## config.mk

```make
export PLATFORM = ihp-sg13g2
export DESIGN_NAME = branch_ctrl_unit
export DESIGN_NICKNAME = d
export VERILOG_FILES = /design/src/rtl/branch_ctrl_unit.sv
export SDC_FILE = /design/constraint.sdc
export NUM_CORES = 1
export LEC_CHECK = 0
export ABC_AREA = 1
export BUFFER_PORTS_ARGS = -buffer_cell sg13g2_buf_2
export CAP_MARGIN = 30
export CORE_AREA = 20 20 167 184
export DETAILED_ROUTE_END_ITERATION = 16
export DIE_AREA = 0 0 187 204
export HOLD_SLACK_MARGIN = 0.02
export SYNTH_ARGS = -nofsm -noshare
export SYNTH_HDL_FRONTEND = slang
export SYNTH_SLANG_ARGS = --single-unit
```

## constraint.sdc

```tcl
create_clock -name CLK -period 2.3 [get_ports CLK]
set_input_delay 0 -clock CLK [delete_from_list [all_inputs] [get_ports CLK]]
set_output_delay 0 -clock CLK [all_outputs]
set_load 0.02 [all_outputs]
```

## src/rtl/branch_ctrl_unit.sv

```systemverilog
// Branch control: 2-bit bimodal predictor (BHT), mispredict redirect/flush
// sequencer and a saturating mispredict counter.
module branch_ctrl_unit #(
  parameter int unsigned BHT_ENTRIES = 16,
  parameter int unsigned CNT_W       = 16
) (
  input  logic             CLK,
  input  logic             RESET,
  input  logic [31:0]      if_pc,
  output logic             pred_taken,
  input  logic             ex_valid,
  input  logic [31:0]      ex_pc,
  input  logic             ex_pred_taken,
  input  logic             ex_branch_out,
  input  logic [31:0]      ex_target,
  input  logic             stall,
  output logic             redirect,
  output logic [31:0]      redirect_pc,
  output logic             flush,
  output logic [CNT_W-1:0] mispredict_count
);

  localparam int unsigned IDX_W = $clog2(BHT_ENTRIES);
  localparam logic [CNT_W-1:0] CNT_MAX = '1;

  typedef enum logic [1:0] {
    S_IDLE     = 2'd0,
    S_REDIRECT = 2'd1,
    S_FLUSH    = 2'd2
  } state_t;

  state_t             r_state;
  state_t             w_state_nxt;
  logic [1:0]         r_bht [BHT_ENTRIES];
  logic [31:0]        r_redirect_pc;
  logic [CNT_W-1:0]   r_cnt;

  logic [IDX_W-1:0]   w_if_idx;
  logic [IDX_W-1:0]   w_ex_idx;
  logic               w_resolve;
  logic               w_mispredict;
  logic [31:0]        w_ex_pc_plus4;
  logic               w_unused_pc_bits;

  assign w_if_idx         = if_pc[IDX_W+1:2];
  assign w_ex_idx         = ex_pc[IDX_W+1:2];
  assign w_unused_pc_bits = ^{if_pc[31:IDX_W+2], if_pc[1:0]};
  assign w_ex_pc_plus4    = ex_pc + 32'd4;

  // Wrong-path branches arriving while a redirect is in flight never resolve.
  assign w_resolve    = ex_valid && !stall && (r_state == S_IDLE);
  assign w_mispredict = w_resolve && (ex_branch_out != ex_pred_taken);

  // Reads the registered counter, so a same-cycle update is not visible yet.
  assign pred_taken = r_bht[w_if_idx][1];

  always_ff @(posedge CLK or posedge RESET) begin
    if (RESET) begin
      for (int i = 0; i < int'(BHT_ENTRIES); i++) begin
        r_bht[i] <= 2'b01;
      end
    end else if (w_resolve) begin
      if (ex_branch_out) begin
        if (r_bht[w_ex_idx] != 2'b11) r_bht[w_ex_idx] <= r_bht[w_ex_idx] + 2'd1;
      end else begin
        if (r_bht[w_ex_idx] != 2'b00) r_bht[w_ex_idx] <= r_bht[w_ex_idx] - 2'd1;
      end
    end
  end

  always_ff @(posedge CLK or posedge RESET) begin
    if (RESET) begin
      r_redirect_pc <= 32'd0;
      r_cnt         <= '0;
    end else if (w_mispredict) begin
      r_redirect_pc <= ex_branch_out ? ex_target : w_ex_pc_plus4;
      if (r_cnt != CNT_MAX) r_cnt <= r_cnt + CNT_W'(1);
    end
  end

  always_ff @(posedge CLK or posedge RESET) begin
    if (RESET) r_state <= S_IDLE;
    else       r_state <= w_state_nxt;
  end

  always_comb begin
    w_state_nxt = r_state;
    if (!stall) begin
      case (r_state)
        S_IDLE:     if (w_mispredict) w_state_nxt = S_REDIRECT;
        S_REDIRECT: w_state_nxt = S_FLUSH;
        S_FLUSH:    w_state_nxt = S_IDLE;
        default:    w_state_nxt = S_IDLE;
      endcase
    end
  end

  always_comb begin
    redirect = 1'b0;
    flush    = 1'b0;
    case (r_state)
      S_REDIRECT: begin
        redirect = 1'b1;
        flush    = 1'b1;
      end
      S_FLUSH:    flush = 1'b1;
      default:    ;
    endcase
  end

  assign redirect_pc      = r_redirect_pc;
  assign mispredict_count = r_cnt;

endmodule
```

==> impl_results.md <==
- Hpwl dp: 15,900 um
- Clk slew on worst S/H paths: 0.03 ns
- Min-delay worst type: primary input to flop
- Post-synthesis cell type count: 26
- Total of max-cap violations: 0
- CTS Buffer Depth: 2
- Vias in the first global route: 4,769
- Initial antenna violation count: 0
- Vias/cell: 5.757
- CP Capture Point: redirect_pc[24]$_DFFE_PP0P_
- Final worst path period share: 90.71%
- Largest net degree at the start of global routing: 17
- Switching share of total power: 21.91%
- Fin nets: 901
- Reg2reg end: redirect_pc[31]$_DFFE_PP0P_
- FF-to-FF Start: r_state[1]$_DFFE_PP0P_
- Drt first pass iters: 4
- # Taps: 0
- Synth warn: 1
- TNS Setup: 0 ns
- R2R Setup Slk: 0.23 ns
- Placeable Area: 23,240 um^2
- Syn nets: 671
- Worst IR drop on VDD: 14,730 uV
- CTS Buf Count: 17
- Synth Area per Inst: 14.30 um^2
- Int Pwr: 3797 uW
- Total power: 4863 uW
- I/O Buffers: 124
- Crit path arrival time: 2.25 ns
- Seq/Total Area, Yosys: 49.36%
- Full die area: 38,150 um^2
- RePlAce Congestion: 0.5752
- Post-Syn Instances: 569
- Clock skew: 0.01864 ns
- Chip Width: 187 um
- Clock network fraction of total power: 31.7%
- Sw Pwr: 1065 uW
- Sequential fraction of design power: 50.5%
- Area share of the largest cell type after synthesis: 49.36%
- Post-layout util: 48.48%
- Synth area leader: dfrbpq_1
- Root Buffer: buf_8
- Initial Utilization: 35.02%
- Failing checks: max-fanout violations
- Vias: 4,669
- RSZ-0062 raised after global routing: no
- Kind of end point of the critical path: flop
- Relative slew slack: 86.04%
- Area growth syn-to-layout: 38.43%
- Final Hold Fails: 0
- First-pass GRT wire length: 31,800 um
- Hold_ws: 0.04271 ns
- Worst-Skew Late Latency: 0.30 ns
- # IOs: 153
- Synth top area cells: dfrbpq_1, o21ai_1, nand2_1, a21oi_1, inv_1
- Outcome: complete, but fails checks
- Slew Limit Fails: 0
- Post-route DRC: 0
- Combinational Power Share: 17.8%
- Metal3 wire len: 8584 um
- Cell area after synthesis: 8139 um^2
- Worst EP required: 2.47 ns
- CP Launch Point: ex_pc[7]
- DRT Metal2 WL: 11,340 um
- WL/cell: 25.56 um
- Top_reg_cell synth: dfrbpq_1
- Antenna viol nets, final: 0
- Crit Path Category: primary input to flop
- Reg2reg path depth: 11
- GRT Total Usage: 7.312%
- Synthesis-stage register bit count: 82
- CP Launch Type: primary input
- Drt total wl: 20,730 um
- CTS tree: built
- Setup-failing EPs final: 0
- CTS Sinks: 82
- PD cells: 431.6 nW/um^2
- Lkg Pwr: 0.8228 uW
- Place WS: 0.3140 ns
- Detailed Route Iter0 Violations: 234
- Leading cell types by count after synthesis: inv_1, nand2_1, dfrbpq_1, o21ai_1, a21oi_1
- Layout cell share with drive strength beyond 1: 19.48%
- Final WS setup: 0.2137 ns
- Most frequent cell after synthesis: inv_1
- Max-fanout violation count: 1
- Std cell rows: 42
- Metal4 WL: 801 um
- Maximum clock frequency: 0.4793 GHz
- # diodes: 0
- Die Y: 204 um
- Minimum clock period: 2.086 ns
- Crit Path Max Fanout: 5
- H-tree depth: 4
- Worst-Margin Slew: 0.3500 ns
- Total gr overflow: 0
[final cells by class]
class                           count  area, um^2
Clock buffer                       17       749.3
Clock inverter                     14       76.20
Fill cell                        1389       11980
Inverter                           91       495.3
Multi-Input combinational cell    374        3451
Sequential cell                    82        4017
Timing Repair Buffer              233        2478
[what timing repair did]
item | CTS | global route
gates resized for setup | 0 | 1
setup buffers | 0 | 4
hold buffers | 59 | 1
hold endpoints to repair | 36 | 2
endpoints found under the setup margin | 0 | 15
[worst min path at each step]
stage                    from                         endpoint  slack, ns  depth (start not counted)
floorplan               stall           r_state[1]$_DFFE_PP0P_       0.08                          1
global placement        stall           r_state[1]$_DFFE_PP0P_       0.15                          2
detailed placement      stall           r_state[1]$_DFFE_PP0P_       0.16                          2
CTS                     RESET  mispredict_count[1]$_DFFE_PP0P_       0.02                          2
global route         ex_pc[4]            r_bht[12]$_DFFE_PP1P_       0.06                          4
finish              ex_pc[17]      redirect_pc[18]$_DFFE_PP0P_       0.04                          4
[routing by layer]
| layer | share of wire (%) | global-route usage, % | vias to the layer above |
|---|---|---|---|
| Metal5 | 0 | 0 | - |
| Metal4 | 3.9 | 0.3687 | 2 |
| Metal3 | 41 | 10.95 | 135 |
| Metal2 | 55 | 18.70 | 2115 |
| Metal1 | - | - | 2417 |
[state kept, by name, indices dropped and copies added (netlist names)]
register / flops
r_state: 2
mispredict_count: 16
r_bht: 32
redirect_pc: 32
[stage by stage]
step	cell area (um^2)	std cells
2_1_floorplan	8139	569
3_3_place_gp	9422	716
3_5_place_dp	9422	716
4_1_cts	11210	806
5_1_grt	11270	811
6_report	11270	811
[critical path: stages]
cell and delay (ns):
dlygate4sd3_1 0.36, buf_2 0.09, nand4_1 0.11, buf_4 0.12
nor3_2 0.15, nand3_1 0.17, buf_1 0.14, nor2_2 0.11
nand2_1 0.07, nor2_1 0.12, nand2_1 0.11, o21ai_1 0.10
nand3_1 0.11, a22oi_1 0.11, dlygate4sd3_1 0.40
[cells in the final DEF, fill, tap and decap left out, drive strengths merged]
master         n
a21o           9
a21oi         56
a221oi         1
a22oi         28
and2           1
and3           1
buf          190
dfrbpq        82
dlygate4sd3   60
inv          105
mux2           1
nand2         87
nand2b         8
nand3         23
nand4          5
nor2          42
nor2b          2
nor3           7
nor4           5
o21ai         75
xnor2         16
xor2           7
[cells by family after synthesis]
family                 Yosys count  synth area share (%)
AO/OA/AOI/OAI                  169                 19.92
XOR/XNOR                        23                 4.102
buffers and inverters          113                 8.294
flip-flops                      82                 49.36
multiplexers                     1                0.2229
AND/OR/NAND/NOR                181                 18.10
[power groups by stage]
stage | sequential (uW) | combinational, uW | clock (uW)
after floorplan | 2560 | 299 | 0
after global placement | 2470 | 726 | 0
after detailed placement | 2470 | 739 | 0
after CTS | 2460 | 861 | 1580
after global routing | 2480 | 944 | 1640
final | 2460 | 863 | 1540
Note: power is estimated with default switching activity, not from simulation.
